**src/rtl/ds1302_responder.sv**
```systemverilog
// DS1302 3-wire RTC slave: single-byte register read/write over SCLK/CE/SIO
// plus a free-running BCD hh:mm:ss clock with write-protect and clock-halt.
module ds1302_responder #(
  parameter int CLK_FREQ = 50_000_000
) (
  input  logic        clk,
  input  logic        rst,
  input  logic        rtc_sclk,
  input  logic        rtc_rst,
  input  logic        sio_i,
  output logic        sio_o,
  output logic        sio_oe,
  output logic [23:0] time_bcd
);

  localparam int CW = (CLK_FREQ > 2) ? $clog2(CLK_FREQ) : 1;

  typedef enum logic [2:0] {IDLE, CMD, WDATA, RDATA, DONE} state_t;

  logic [2:0]    sclk_q;
  logic [1:0]    ce_q, sio_q;
  logic          rise_q, fall_q;
  state_t        state_q;
  logic [2:0]    cnt_q;
  logic [6:0]    sh_q;
  logic [4:0]    addr_q;
  logic [7:0]    rd_q;
  logic [3:0]    rcnt_q;
  logic [7:0]    regs_q [8];
  logic [CW-1:0] tick_q;
  logic          sio_o_q, oe_q;
  logic [23:0]   time_q;

  logic [7:0] byte_w, sec_n, min_n, hour_n;
  logic       wr_ok, tick, hold;

  function automatic logic [7:0] bcd_inc(input logic [7:0] v, input logic [7:0] lim);
    if (v >= lim)          return 8'h00;
    if (v[3:0] >= 4'd9)    return {v[7:4] + 4'd1, 4'h0};
    return v + 8'd1;
  endfunction

  // Byte as it stands once the bit being sampled now is shifted in.
  assign byte_w = {sio_q[1], sh_q};
  assign wr_ok  = (state_q == WDATA) && ce_q[1] && rise_q && (cnt_q == 3'd7) &&
                  (addr_q[4:3] == 2'b00) && ((addr_q[2:0] == 3'd7) || !regs_q[7][7]);
  assign hold   = wr_ok && (addr_q[2:0] < 3'd3);
  assign tick   = (tick_q == CW'(CLK_FREQ - 1));

  always_comb begin
    sec_n  = bcd_inc(regs_q[0], 8'h59);
    min_n  = regs_q[1];
    hour_n = regs_q[2];
    if (regs_q[0] >= 8'h59) begin
      min_n = bcd_inc(regs_q[1], 8'h59);
      if (regs_q[1] >= 8'h59) hour_n = bcd_inc(regs_q[2], 8'h23);
    end
  end

  always_ff @(posedge clk) begin
    if (rst) begin
      sclk_q  <= '0;
      ce_q    <= '0;
      sio_q   <= '0;
      rise_q  <= 1'b0;
      fall_q  <= 1'b0;
      state_q <= IDLE;
      cnt_q   <= '0;
      sh_q    <= '0;
      addr_q  <= '0;
      rd_q    <= '0;
      rcnt_q  <= '0;
      tick_q  <= '0;
      sio_o_q <= 1'b0;
      oe_q    <= 1'b0;
      time_q  <= '0;
      regs_q[0] <= 8'h00;
      regs_q[1] <= 8'h00;
      regs_q[2] <= 8'h00;
      regs_q[3] <= 8'h01;
      regs_q[4] <= 8'h01;
      regs_q[5] <= 8'h01;
      regs_q[6] <= 8'h00;
      regs_q[7] <= 8'h80;
    end else begin
      sclk_q <= {sclk_q[1:0], rtc_sclk};
      ce_q   <= {ce_q[0], rtc_rst};
      sio_q  <= {sio_q[0], sio_i};
      rise_q <= sclk_q[1] & ~sclk_q[2];
      fall_q <= ~sclk_q[1] & sclk_q[2];
      time_q <= {regs_q[2], regs_q[1], 1'b0, regs_q[0][6:0]};

      tick_q <= tick ? '0 : tick_q + 1'b1;
      // A time-register commit on a tick cycle drops that whole increment.
      if (tick && !regs_q[0][7] && !hold) begin
        regs_q[0] <= sec_n;
        regs_q[1] <= min_n;
        regs_q[2] <= hour_n;
      end
      if (wr_ok) begin
        case (addr_q[2:0])
          3'd0: begin
            regs_q[0] <= byte_w;
            tick_q    <= '0;
          end
          3'd2:    regs_q[2] <= {1'b0, byte_w[6:0]};
          3'd7:    regs_q[7] <= {byte_w[7], 7'b0};
          default: regs_q[addr_q[2:0]] <= byte_w;
        endcase
      end

      if (!ce_q[1]) begin
        state_q <= IDLE;
        oe_q    <= 1'b0;
      end else begin
        case (state_q)
          IDLE: begin
            state_q <= CMD;
            cnt_q   <= '0;
          end
          CMD: if (rise_q) begin
            sh_q  <= byte_w[7:1];
            cnt_q <= cnt_q + 3'd1;
            if (cnt_q == 3'd7) begin
              addr_q <= byte_w[5:1];
              if (!byte_w[7] || byte_w[6] || (byte_w[5:1] == 5'd31)) state_q <= DONE;
              else if (!byte_w[0]) state_q <= WDATA;
              else begin
                state_q <= RDATA;
                rcnt_q  <= '0;
                rd_q    <= (byte_w[5:4] == 2'b00) ? regs_q[byte_w[3:1]] : 8'h00;
              end
            end
          end
          WDATA: if (rise_q) begin
            sh_q  <= byte_w[7:1];
            cnt_q <= cnt_q + 3'd1;
            if (cnt_q == 3'd7) state_q <= DONE;
          end
          RDATA: if (fall_q) begin
            if (rcnt_q == 4'd8) begin
              oe_q    <= 1'b0;
              state_q <= DONE;
            end else begin
              oe_q    <= 1'b1;
              sio_o_q <= rd_q[0];
              rd_q    <= {1'b0, rd_q[7:1]};
              rcnt_q  <= rcnt_q + 4'd1;
            end
          end
          DONE:    ;
          default: state_q <= IDLE;
        endcase
      end
    end
  end

  assign sio_o    = sio_o_q;
  assign sio_oe   = oe_q;
  assign time_bcd = time_q;

endmodule

```
**config.mk**
```make
export PLATFORM = ihp-sg13g2
export DESIGN_NAME = ds1302_responder
export DESIGN_NICKNAME = d
export VERILOG_FILES = /design/src/rtl/ds1302_responder.sv
export SDC_FILE = /design/constraint.sdc
export NUM_CORES = 1
export LEC_CHECK = 0
export BUFFER_PORTS_ARGS = -buffer_cell sg13g2_buf_2
export CORE_MARGIN = 18
export CORE_UTILIZATION = 40
export DETAILED_ROUTE_END_ITERATION = 10
export MAX_ROUTING_LAYER = Metal4
export PLACE_DENSITY_LB_ADDON = 0.2
export SYNTH_ARGS = -nofsm -noshare
export SYNTH_HDL_FRONTEND = slang
export SYNTH_SLANG_ARGS = --single-unit
```
**constraint.sdc**
```tcl
create_clock -name clk -period 2.08 [get_ports clk]
set_input_delay 0.416 -clock clk [delete_from_list [all_inputs] [get_ports clk]]
set_output_delay 0.416 -clock clk [all_outputs]
set_load 0.01 [all_outputs]
```
==> metrics.md, run 1 <==
| Metric | Value |
|---|---|
| Worst path slowest cell | nand4_1 |
| Row cnt | 48 |
| Die Span X | 221.2 um |
| Vias | 5929 |
| RSZ-0062 raised after global routing | false |
| N_taps | 0 |
| Slew @ Worst Pin | 0.4771 ns |
| Syn Area/Cell | 16.74 um2 |
| Final setup viols | 0 |
| Ys Warns | 1 |
| First-pass GRT wire length | 38150 um |
| Leakage | 1.143 uW |
| Largest net degree at the start of global routing | 17 |
| Final Hold Violating Endpoints | 0 |
| Sequential share of the synthesized area | 0.5288 |
| Routed wl Metal3 | 10520 um |
| Drt via density | 5.631 |
| Largest stage delay, worst path | 0.29 ns |
| Synth cell count leaders | dfrbpq_1 (148), nand2_1 (99), nor2_1 (82) |
| DRT antenna net count | 0 |
| CP Max Fanout | 8 |
| Worst Setup Start Kind | register |
| NumNets Final | 1048 |
| Final WL | 24220 um |
| Hold depth | 2 |
| N_diodes | 0 |
| Port bufs | 28 |
| Overall power | 7301 uW |
| Max-fanout violation count | 1 |
| PD cells | 442.2 mW/mm2 |
| CTS clk-pin slew, worst paths | 0.03 ns |
| CORE AREA | 0.03353 mm2 |
| Hold Path End | sclk_q[0]$_SDFF_PP0_ |
| Worst-Skew Late Latency | 0.37 ns |
| Type of the worst setup path | reg -> reg |
| Die area | 0.04891 mm2 |
| Clk root buf | buf_8 |
| CTS buffer count | 49 |
| Post-CTS Resized | 0 |
| Metal4 WL | 493 um |
| Drt drc | 0 |
| DR WL/cell | 23.00 um |
| R2r setup slk | 0.26 ns |
| Grt ovf | 0 |
| Vias in the first global route | 5948 |
| Unique cell type count in the Yosys netlist | 39 |
| RR Endpoint | regs_q[2][2]$_DFFE_PP_ |
| TritonCTS clock tree | done |
| Initial antenna violation count | 0 |
| Yosys top cell by area | dfrbpq_1 |
| Finished Core Util | 0.4924 |
| Mapped Cells | 819 |
| Hold Crit Class | in -> reg |
| Outcome | finished, violations left |
| Share of cells above drive strength 1 | 0.09592 |
| Sink Count | 148 |
| Reg2Reg Depth | 9 |
| Worst setup margin | 0.2588 ns |
| Cell Area, Synth | 0.01371 mm2 |
| Number of DRC markers in iteration 0 | 315 |
| Setup crit end kind | register |
| MaxCap Viol Count | 0 |
| Max clock buf depth | 3 |
| Worst VDD drop | 11.19 mV |
| Drt first pass iters | 4 |
| WL Metal2 | 13200 um |
| Top-count cell post-synth | dfrbpq_1 |
| Postcts setup bufs | 0 |
| Relative slew slack | 0.8097 |
| Period utilisation layout | 0.8756 |
| GR Util All Layers | 0.09335 |
| Number of top-level pins | 31 |
| Dpl ws | 0.1855 ns |
| Hold path startpoint | rtc_sclk |
| Setup_tns | 0 ns |
| Dominant synthesized flop cell | dfrbpq_1 |
| Violated checks | fanout limit |
| Post-DP HPWL | 17980 um |
| Global placement routability congestion | 0.5626 |
| Fin crit period | 1.821 ns |
| Most area-consuming cells after synthesis | dfrbpq_1 (53%), nand2_1 (5.2%), nor2_1 (4.3%) |
| Skew final | 0.008295 ns |
| Hold-fix buffers at CTS | 0 |
| H-tree Lvls | 5 |
| WP data required | 2.34 ns |
| Worst-path cell chain | nand4_1 > nor4_2 > nand4_1 > nor2_2 > a221oi_1 > buf_2 > buf_2 > or4_1 > nand3_1 |
| Top achievable clock speed | 549.1 MHz |
| Synthesis-to-layout area growth | 20.40% |
| Starting density of the core | 0.4090 |
| Final Max Tran Viols | 0 |
| Reg2reg start | tick_q[20]$_SDFF_PP0_ |
| Post-synth top area share | 0.5288 |
| Crit path from | tick_q[20]$_SDFF_PP0_ |
| Number of synthesized register bits | 148 |
| Die Height | 221.2 um |
| CP arrival | 2.08 ns |
layout by cell type, fill, tap and decap left out, types with 31 or more instances in the layout:
cell type	instances
dfrbpq_1	148
tiehi	148
nand2_1	99
nor2_1	82
o21ai_1	61
buf_1	55
a21oi_1	47
nand2b_1	44
inv_1	40
nor2b_1	37
buf_8	33
buf_2	33
a22oi_1	31
logic make-up (layout without fill, tap and decap cells):
logic type	count (synthesis)	count (layout)	share of synthesized area
simple gates	377	377	0.2419
compound gates	153	153	0.1100
buf+inv	92	178	0.05187
xor+xnor	28	28	0.02964
flops	148	148	0.5288
mux	19	19	0.03679
other cells	2	150	0.001059
per-layer routing:
layer   global-route usage  part of all wire  up-vias
Metal2              0.1695              0.55     2609
Metal5                   -                 0        -
Metal3              0.1069              0.43       95
Metal1                   -                 -     3225
Metal4                   0             0.020        0
stage by stage:
step	std cells	cell area (um2)	hold slack, ns
2_1_floorplan	967	14790	0.2312
3_3_place_gp	992	14940	0.2481
3_5_place_dp	992	14940	0.2497
4_1_cts	1053	16510	0.1808
5_1_grt	1053	16510	0.1676
6_report	1053	16510	0.2004
sequential cells by signal, summed over array words and instances (netlist names), named ones only:
name	cells
sh_q	7
sio_q	2
regs_q	56
addr_q	5
ce_q	2
rcnt_q	4
fall_q	1
sio_oe	1
cnt_q	3
rise_q	1
time_bcd	22
sio_o	1
state_q	3
rd_q	8
tick_q	26
sclk_q	3
layout make-up:
| class | instances | area [um2] |
|---|---|---|
| clock inverter | 12 | 65.32 |
| fill | 1946 | 17020 |
| timing repair buffer | 89 | 713.1 |
| inverter | 28 | 152.4 |
| multi-input combinational | 577 | 5737 |
| sequential | 148 | 7250 |
| clock buffer | 49 | 1504 |
| tie | 150 | 1089 |
how the worst max path moves through the flow:
stage                             end  slack, ns  cells after the start
2_1_floorplan  regs_q[1][0]$_DFFE_PP_       0.50                      9
3_3_place_gp   regs_q[2][2]$_DFFE_PP_       0.21                     10
3_5_place_dp   regs_q[2][2]$_DFFE_PP_       0.19                     10
4_1_cts        regs_q[2][2]$_DFFE_PP_       0.28                      9
5_1_grt        regs_q[2][2]$_DFFE_PP_       0.12                      9
6_report       regs_q[2][2]$_DFFE_PP_       0.26                      9
report_power, final:
group          internal [uW]  switching [uW]
Combinational           38.8            86.0
Sequential              3870            11.0
Clock                   2300            1000
Total                   6200            1100
worst max-delay path, delay by kind of cell, from the launching register on:
family	cells	cell delay, ns
buffers and inverters	2	0.27
AOI/OAI and AO/OA	1	0.11
and+or+nand+nor	6	1.09
DFF	1	0.22
Note: power is estimated with default switching activity, not from simulation.
==> run 2: changes to the inputs <==
--- a/config.mk
+++ b/config.mk
@@ -11,6 +11,7 @@
 export DETAILED_ROUTE_END_ITERATION = 10
 export MAX_ROUTING_LAYER = Metal4
 export PLACE_DENSITY_LB_ADDON = 0.2
+export RECOVER_POWER = 50
 export SYNTH_ARGS = -nofsm -noshare
 export SYNTH_HDL_FRONTEND = slang
 export SYNTH_SLANG_ARGS = --single-unit
==> metrics.md, run 2 (synthesis gave the netlist of run 1 again) <==
| Metric | Value |
|---|---|
| Clk root buf | buf_8 (unchanged) |
| Top reg by flops | regs_q (unchanged) |
| Setup crit end kind | register (unchanged) |
| Max reg flops | 56 (unchanged) |
| Port bufs | 28 (unchanged) |
| Relative slew slack | 0.8097 (about the same) |
| Finished Core Util | 0.4905 (was 0.4924) |
| MaxCap Viol Count | 0 (unchanged) |
| First-pass GRT wire length | 38150 um (unchanged) |
| Post-DP HPWL | 17980 um (unchanged) |
| Number of DRC markers in iteration 0 | 316 (was 315) |
| Max clock buf depth | 3 (unchanged) |
| Row cnt | 48 (unchanged) |
| Commonest non-fill, non-tap cells in the layout | dfrbpq_1 (148), tiehi (148), nand2_1 (99), nor2_1 (83), buf_1 (80) (was dfrbpq_1 (148), tiehi (148), nand2_1 (99), nor2_1 (82), o21ai_1 (61)) |
| Top achievable clock speed | 548.2 MHz (was 549.1 MHz) |
| Outcome | finished, violations left (unchanged) |
| CORE AREA | 0.03353 mm2 (unchanged) |
| RSZ-0062 raised after global routing | false (unchanged) |
| Hold path startpoint | rtc_rst (was rtc_sclk) |
| Largest net degree at the start of global routing | 17 (unchanged) |
| CTS buffer count | 49 (unchanged) |
| Max-fanout violation count | 1 (unchanged) |
| Fin crit period | 1.824 ns (was 1.821 ns) |
| GR Util All Layers | 0.09335 (unchanged) |
| WP data required | 2.34 ns (about the same) |
| Slew @ Worst Pin | 0.4771 ns (about the same) |
| Non-filler instance count after layout | 1053 (unchanged) |
| CP Max Fanout | 8 (unchanged) |
| Skew final | 0.007638 ns (was 0.008295 ns) |
| Die Span X | 221.2 um (unchanged) |
| Hold Crit Class | in -> reg (unchanged) |
| Violated checks | fanout limit (unchanged) |
| Hold WS | 0.2002 ns (was 0.2004 ns) |
| Setup_tns | 0 ns (unchanged) |
| Drt first pass iters | 5 (was 4) |
| Worst VDD drop | 11.24 mV (was 11.19 mV) |
| Final setup viols | 0 (unchanged) |
| Period utilisation layout | 0.8770 (was 0.8756) |
| PD cells | 443.8 mW/mm2 (was 442.2 mW/mm2) |
| Drt via density | 5.613 (was 5.631) |
| Number of top-level pins | 31 (unchanged) |
| Global placement routability congestion | 0.5626 (unchanged) |
| Reg2reg start | tick_q[20]$_SDFF_PP0_ (unchanged) |
| Hold-fix buffers at CTS | 0 (unchanged) |
| Grt ovf | 0 (unchanged) |
| Type of the worst setup path | reg -> reg (unchanged) |
| N_taps | 0 (unchanged) |
| CTS clk-pin slew, worst paths | 0.03 ns (about the same) |
| Final Hold Violating Endpoints | 0 (unchanged) |
| DRT antenna net count | 0 (unchanged) |
| Post-CTS Resized | 0 (unchanged) |
| Sink Count | 148 (unchanged) |
| Die area | 0.04891 mm2 (unchanged) |
| Final Max Tran Viols | 0 (unchanged) |
| DR WL/cell | 22.94 um (was 23.00 um) |
| Die Height | 221.2 um (unchanged) |
| Overall power | 7299 uW (was 7301 uW) |
| Worst-Skew Late Latency | 0.37 ns (about the same) |
| Crit path from | tick_q[20]$_SDFF_PP0_ (unchanged) |
| Worst Setup Start Kind | register (unchanged) |
| Synthesis-to-layout area growth | 19.94% (was 20.40%) |
| Placed cells | 992 (unchanged) |
| Leakage | 1.143 uW (about the same) |
| Initial antenna violation count | 0 (unchanged) |
| Vias in the first global route | 5948 (unchanged) |
| Drt drc | 0 (unchanged) |
| Vias | 5911 (was 5929) |
| TritonCTS clock tree | done (unchanged) |
| Final WL | 24160 um (was 24220 um) |
| NumNets Final | 1048 (unchanged) |
| N_diodes | 0 (unchanged) |
| Postcts setup bufs | 0 (unchanged) |
| H-tree Lvls | 5 (unchanged) |
| Share of cells above drive strength 1 | 0.06933 (was 0.09592) |
| CP arrival | 2.08 ns (about the same) |
| Starting density of the core | 0.4090 (unchanged) |
## run 2: worst max-delay path, stage by stage (launching register included)
cell	delay, ns
dfrbpq_1	0.22
nand4_1	0.29
nor4_2	0.16
nand4_1	0.27
nor2_2	0.13
a221oi_1	0.11
buf_2	0.15
buf_2	0.12
or4_1	0.20
nand3_1	0.04
## run 2: power by group
part,switching (uW),internal (uW)
logic,85.8,37.9
clock network,1000,2300
registers,10.9,3870
total,1100,6200
## run 2: path summary, 6_finish.rpt
kind | end | slack, ns | cells after the start
worst max-delay path | regs_q[2][2]$_DFFE_PP_ | 0.26 | 9
worst min-delay path | ce_q[0]$_SDFF_PP0_ | 0.20 | 2
worst max register to register | regs_q[2][2]$_DFFE_PP_ | 0.26 | 9
worst min register to register | sio_q[1]$_SDFF_PP0_ | 0.26 | 1
## run 2: stage by stage
step,setup slack (ns),instance area [um2]
finish,0.2558,16450
global route,0.08239,16450
CTS,0.2805,16510
detailed placement,0.1855,14940
global placement,0.2136,14940
floorplan,0.4951,14790
## run 2: cell type report
cell class,instances,area [um2]
clock inverters,12,65.32
repair buffers,89,667.7
fillers,1956,17080
flip-flops and latches,148,7250
multi-input cells,577,5719
inverters,28,152.4
tie cells,150,1089
clock buffers,49,1504
## run 2: metal layers
| layer | vias up | track usage | wire length (um) |
|---|---|---|---|
| Metal2 | 2592 | 0.1695 | 13180 |
| Metal4 | 0 | 0 | 495 |
| Metal3 | 95 | 0.1069 | 10490 |
| Metal1 | 3224 | - | - |
| Metal5 | - | - | 0 |
==> run 3: changes to the inputs <==
--- a/config.mk
+++ b/config.mk
@@ -5,6 +5,7 @@
 export SDC_FILE = /design/constraint.sdc
 export NUM_CORES = 1
 export LEC_CHECK = 0
+export ABC_AREA = 1
 export BUFFER_PORTS_ARGS = -buffer_cell sg13g2_buf_2
 export CORE_MARGIN = 18
 export CORE_UTILIZATION = 40
==> metrics.md, run 3 <==
| Metric | Value |
|---|---|
| Max clock buf depth | 3 (unchanged) |
| Number of DRC markers in iteration 0 | 300 (was 316) |
| Hold Path End | sio_q[0]$_SDFF_PP0_ (was ce_q[0]$_SDFF_PP0_) |
| Max-fanout violation count | 1 (unchanged) |
| Drt drc | 0 (unchanged) |
| Commonest non-fill, non-tap cells in the layout | dfrbpq_1 (148), tiehi (148), inv_1 (117), o21ai_1 (113), nand2_1 (97) (was dfrbpq_1 (148), tiehi (148), nand2_1 (99), nor2_1 (83), buf_1 (80)) |
| Period utilisation layout | 0.8988 (was 0.8770) |
| Clk root buf | buf_8 (unchanged) |
| Drt first pass iters | 4 (was 5) |
| Die area | 0.04633 mm2 (was 0.04891 mm2) |
| Largest net degree at the start of global routing | 17 (unchanged) |
| First-pass GRT wire length | 37980 um (was 38150 um) |
| Top-count cell post-synth | dfrbpq_1 (unchanged) |
| Post-synth top area share | 0.5641 (was 0.5288) |
| Row cnt | 47 (was 48) |
| GR Util All Layers | 0.09906 (was 0.09335) |
| Sequential share of the synthesized area | 0.5641 (was 0.5288) |
| Fin crit period | 1.870 ns (was 1.824 ns) |
| TritonCTS clock tree | done (unchanged) |
| Drt via density | 5.476 (was 5.613) |
| Most area-consuming cells after synthesis | dfrbpq_1 (56%), o21ai_1 (8.0%), a21oi_1 (5.8%) (was dfrbpq_1 (53%), nand2_1 (5.2%), nor2_1 (4.3%)) |
| Clock power frac | 0.449 (was 0.452) |
| CP arrival | 2.12 ns (was 2.08 ns) |
| Die Span X | 215.3 um (was 221.2 um) |
| DR WL/cell | 21.84 um (was 22.94 um) |
| H-tree Lvls | 5 (unchanged) |
| Unique cell type count in the Yosys netlist | 31 (was 39) |
| Cell Area, Synth | 0.01285 mm2 (was 0.01371 mm2) |
| Top reg by flops | regs_q (unchanged) |
| DRT antenna net count | 0 (unchanged) |
| Starting density of the core | 0.4052 (was 0.4090) |
| Setup_tns | 0 ns (unchanged) |
| PD cells | 461.0 mW/mm2 (was 443.8 mW/mm2) |
| CORE AREA | 0.03172 mm2 (was 0.03353 mm2) |
| Final WL | 23720 um (was 24160 um) |
| Synthesis-to-layout area growth | 23.64% (was 19.94%) |
| Worst-Skew Late Latency | 0.37 ns (about the same) |
| Switching Share | 0.1519 (was 0.1504) |
| Port bufs | 28 (unchanged) |
| Type of the worst setup path | reg -> reg (unchanged) |
| Hold-fix buffers at CTS | 0 (unchanged) |
| Hold path startpoint | sio_i (was rtc_rst) |
| Sequential share of power | 0.531 (about the same) |
| Number of top-level pins | 31 (unchanged) |
| Skew final | 0.006543 ns (was 0.007638 ns) |
| Share of cells above drive strength 1 | 0.06998 (was 0.06933) |
| Initial antenna violation count | 0 (unchanged) |
| Finished Core Util | 0.5010 (was 0.4905) |
| Setup crit end kind | register (unchanged) |
| Die Height | 215.3 um (was 221.2 um) |
| Final Hold Violating Endpoints | 0 (unchanged) |
| Post-DP HPWL | 17810 um (was 17980 um) |
| CTS clk-pin slew, worst paths | 0.03 ns (about the same) |
| Yosys top cell by area | dfrbpq_1 (unchanged) |
| Hold depth | 2 (unchanged) |
| Reg2reg start | state_q[1]$_SDFFE_PP0P_ (was tick_q[20]$_SDFF_PP0_) |
| Vias in the first global route | 6245 (was 5948) |
| N_taps | 0 (unchanged) |
| RSZ-0062 raised after global routing | false (unchanged) |
| Dominant synthesized flop cell | dfrbpq_1 (unchanged) |
| Sink Count | 148 (unchanged) |
| Ys Warns | 1 (unchanged) |
| NumNets Final | 1081 (was 1048) |
| CP Max Fanout | 8 (unchanged) |
| Switching pwr | 1113 uW (was 1098 uW) |
| Outcome | finished, violations left (unchanged) |
| Final Max Tran Viols | 0 (unchanged) |
| Mapped Cells | 829 (was 819) |
| Vias | 5947 (was 5911) |
| Slew @ Worst Pin | 0.3451 ns (was 0.4771 ns) |
| Leakage | 1.055 uW (was 1.143 uW) |
| Synth cell count leaders | dfrbpq_1 (148), o21ai_1 (113), inv_1 (105) (was dfrbpq_1 (148), nand2_1 (99), nor2_1 (82)) |
| Reg2Reg Depth | 15 (was 9) |
| Worst VDD drop | 9.751 mV (was 11.24 mV) |
| Top achievable clock speed | 534.9 MHz (was 548.2 MHz) |
| Comb pwr share | 0.020 (was 0.017) |
| Internal power | 6212 uW (was 6200 uW) |
| CTS buffer count | 49 (unchanged) |
| Global placement routability congestion | 0.5946 (was 0.5626) |
| Grt ovf | 0 (unchanged) |
| MaxCap Viol Count | 0 (unchanged) |
| RR Endpoint | regs_q[1][6]$_DFFE_PP_ (was regs_q[2][2]$_DFFE_PP_) |
| Max reg flops | 56 (unchanged) |
| Hold Crit Class | in -> reg (unchanged) |
| Worst Setup Start Kind | register (unchanged) |
| N_diodes | 0 (unchanged) |
| Final setup viols | 0 (unchanged) |
| Number of synthesized register bits | 148 (unchanged) |
| WP data required | 2.33 ns (was 2.34 ns) |
| R2r setup slk | 0.21 ns (was 0.26 ns) |
| Violated checks | fanout limit (unchanged) |
| Syn Area/Cell | 15.50 um2 (was 16.74 um2) |
| Relative slew slack | 0.8624 (was 0.8097) |
## run 3: cell count changes after synthesis, moves of 10 or more
cell,previous run,this run
inv_1,28,105
o21ai_1,61,113
nand2b_1,44,6
a21oi_1,47,82
nor2b_1,37,12
buf_1,51,31
nor3_1,21,36
xor2_1,16,1
nand4_1,17,5
nor2_1,82,94
mux2_1,11,1
## run 3: critical path: stages, from the launching register on
cell and delay, ns:
dfrbpq_1 0.20, inv_1 0.05, nor2_1 0.11, nand2_1 0.11
nor3_1 0.13, nand2_2 0.11, inv_1 0.08, nand2_2 0.09
nor4_2 0.11, and2_1 0.12, nand2_1 0.08, inv_2 0.10
o21ai_1 0.18, buf_4 0.14, nor2_1 0.09, a21oi_1 0.05
## run 3: how the worst max path moves through the flow
stage | from | end | slack [ns] | depth (start not counted)
floorplan | tick_q[0]$_SDFF_PP0_ | tick_q[25]$_SDFF_PP0_ | 0.39 | 11
CTS | state_q[1]$_SDFFE_PP0P_ | regs_q[1][6]$_DFFE_PP_ | 0.05 | 15
global placement | tick_q[0]$_SDFF_PP0_ | tick_q[25]$_SDFF_PP0_ | 0.18 | 11
detailed placement | state_q[1]$_SDFFE_PP0P_ | regs_q[1][6]$_DFFE_PP_ | 0.07 | 15
finish | state_q[1]$_SDFFE_PP0P_ | regs_q[1][6]$_DFFE_PP_ | 0.21 | 15
global route | state_q[1]$_SDFFE_PP0P_ | regs_q[0][6]$_DFFE_PP_ | 0.004 | 15
## run 3: layout make-up
| type | instances | area (um2) |
|---|---|---|
| Fill cell | 1890 | 15830 |
| Sequential cell | 148 | 7250 |
| Multi-Input combinational cell | 537 | 4757 |
| Clock buffer | 49 | 1504 |
| Tie cell | 150 | 1089 |
| Timing Repair Buffer | 83 | 640.5 |
| Inverter | 107 | 586.1 |
| Clock inverter | 12 | 65.32 |
## run 3: cells by family (layout without fill, tap and decap cells)
family | after synthesis | after routing | synth area share
DFF | 148 | 148 | 0.5641
other | 2 | 150 | 0.001129
buffers and inverters | 142 | 251 | 0.06635
xor gates and xnor gates | 6 | 6 | 0.006776
AOI/OAI and AO/OA | 224 | 224 | 0.1636
and+or+nand+nor | 306 | 306 | 0.1967
muxes | 1 | 1 | 0.001412
## run 3: power groups by stage
stage	Clock, uW	Sequential, uW	Combinational (uW)
2_1_floorplan	0	3920	99.6
3_3_place_gp	0	3920	142
3_5_place_dp	0	3920	143
4_1_cts	3340	3890	143
5_1_grt	3480	3890	170
6_report	3290	3890	146
## run 3: timing repair
| action | CTS | global route |
|---|---|---|
| setup buffers | 0 | 7 |
| endpoints found under the setup margin | 0 | 34 |
| gates resized for setup | 0 | 5 |
## run 3: routing by layer
metal / routed length (um) / share of wire / global-route usage
Metal5: 0 / 0 / -
Metal4: 761 / 0.032 / 0.001243
Metal3: 11170 / 0.47 / 0.1230
Metal2: 11790 / 0.50 / 0.1664
## run 3: per-stage QoR
stage | total power [uW] | instance area [um2] | std cells | worst slack, ns | hold WS, ns
5_1_grt | 7542 | 15890 | 1086 | 0.004089 | 0.1670
3_3_place_gp | 4063 | 14280 | 1018 | 0.1792 | 0.2374
4_1_cts | 7371 | 15850 | 1079 | 0.04946 | 0.1798
6_report | 7326 | 15890 | 1086 | 0.2105 | 0.2013
3_5_place_dp | 4065 | 14280 | 1018 | 0.07374 | 0.2436
2_1_floorplan | 4020 | 13930 | 977 | 0.3870 | 0.2332
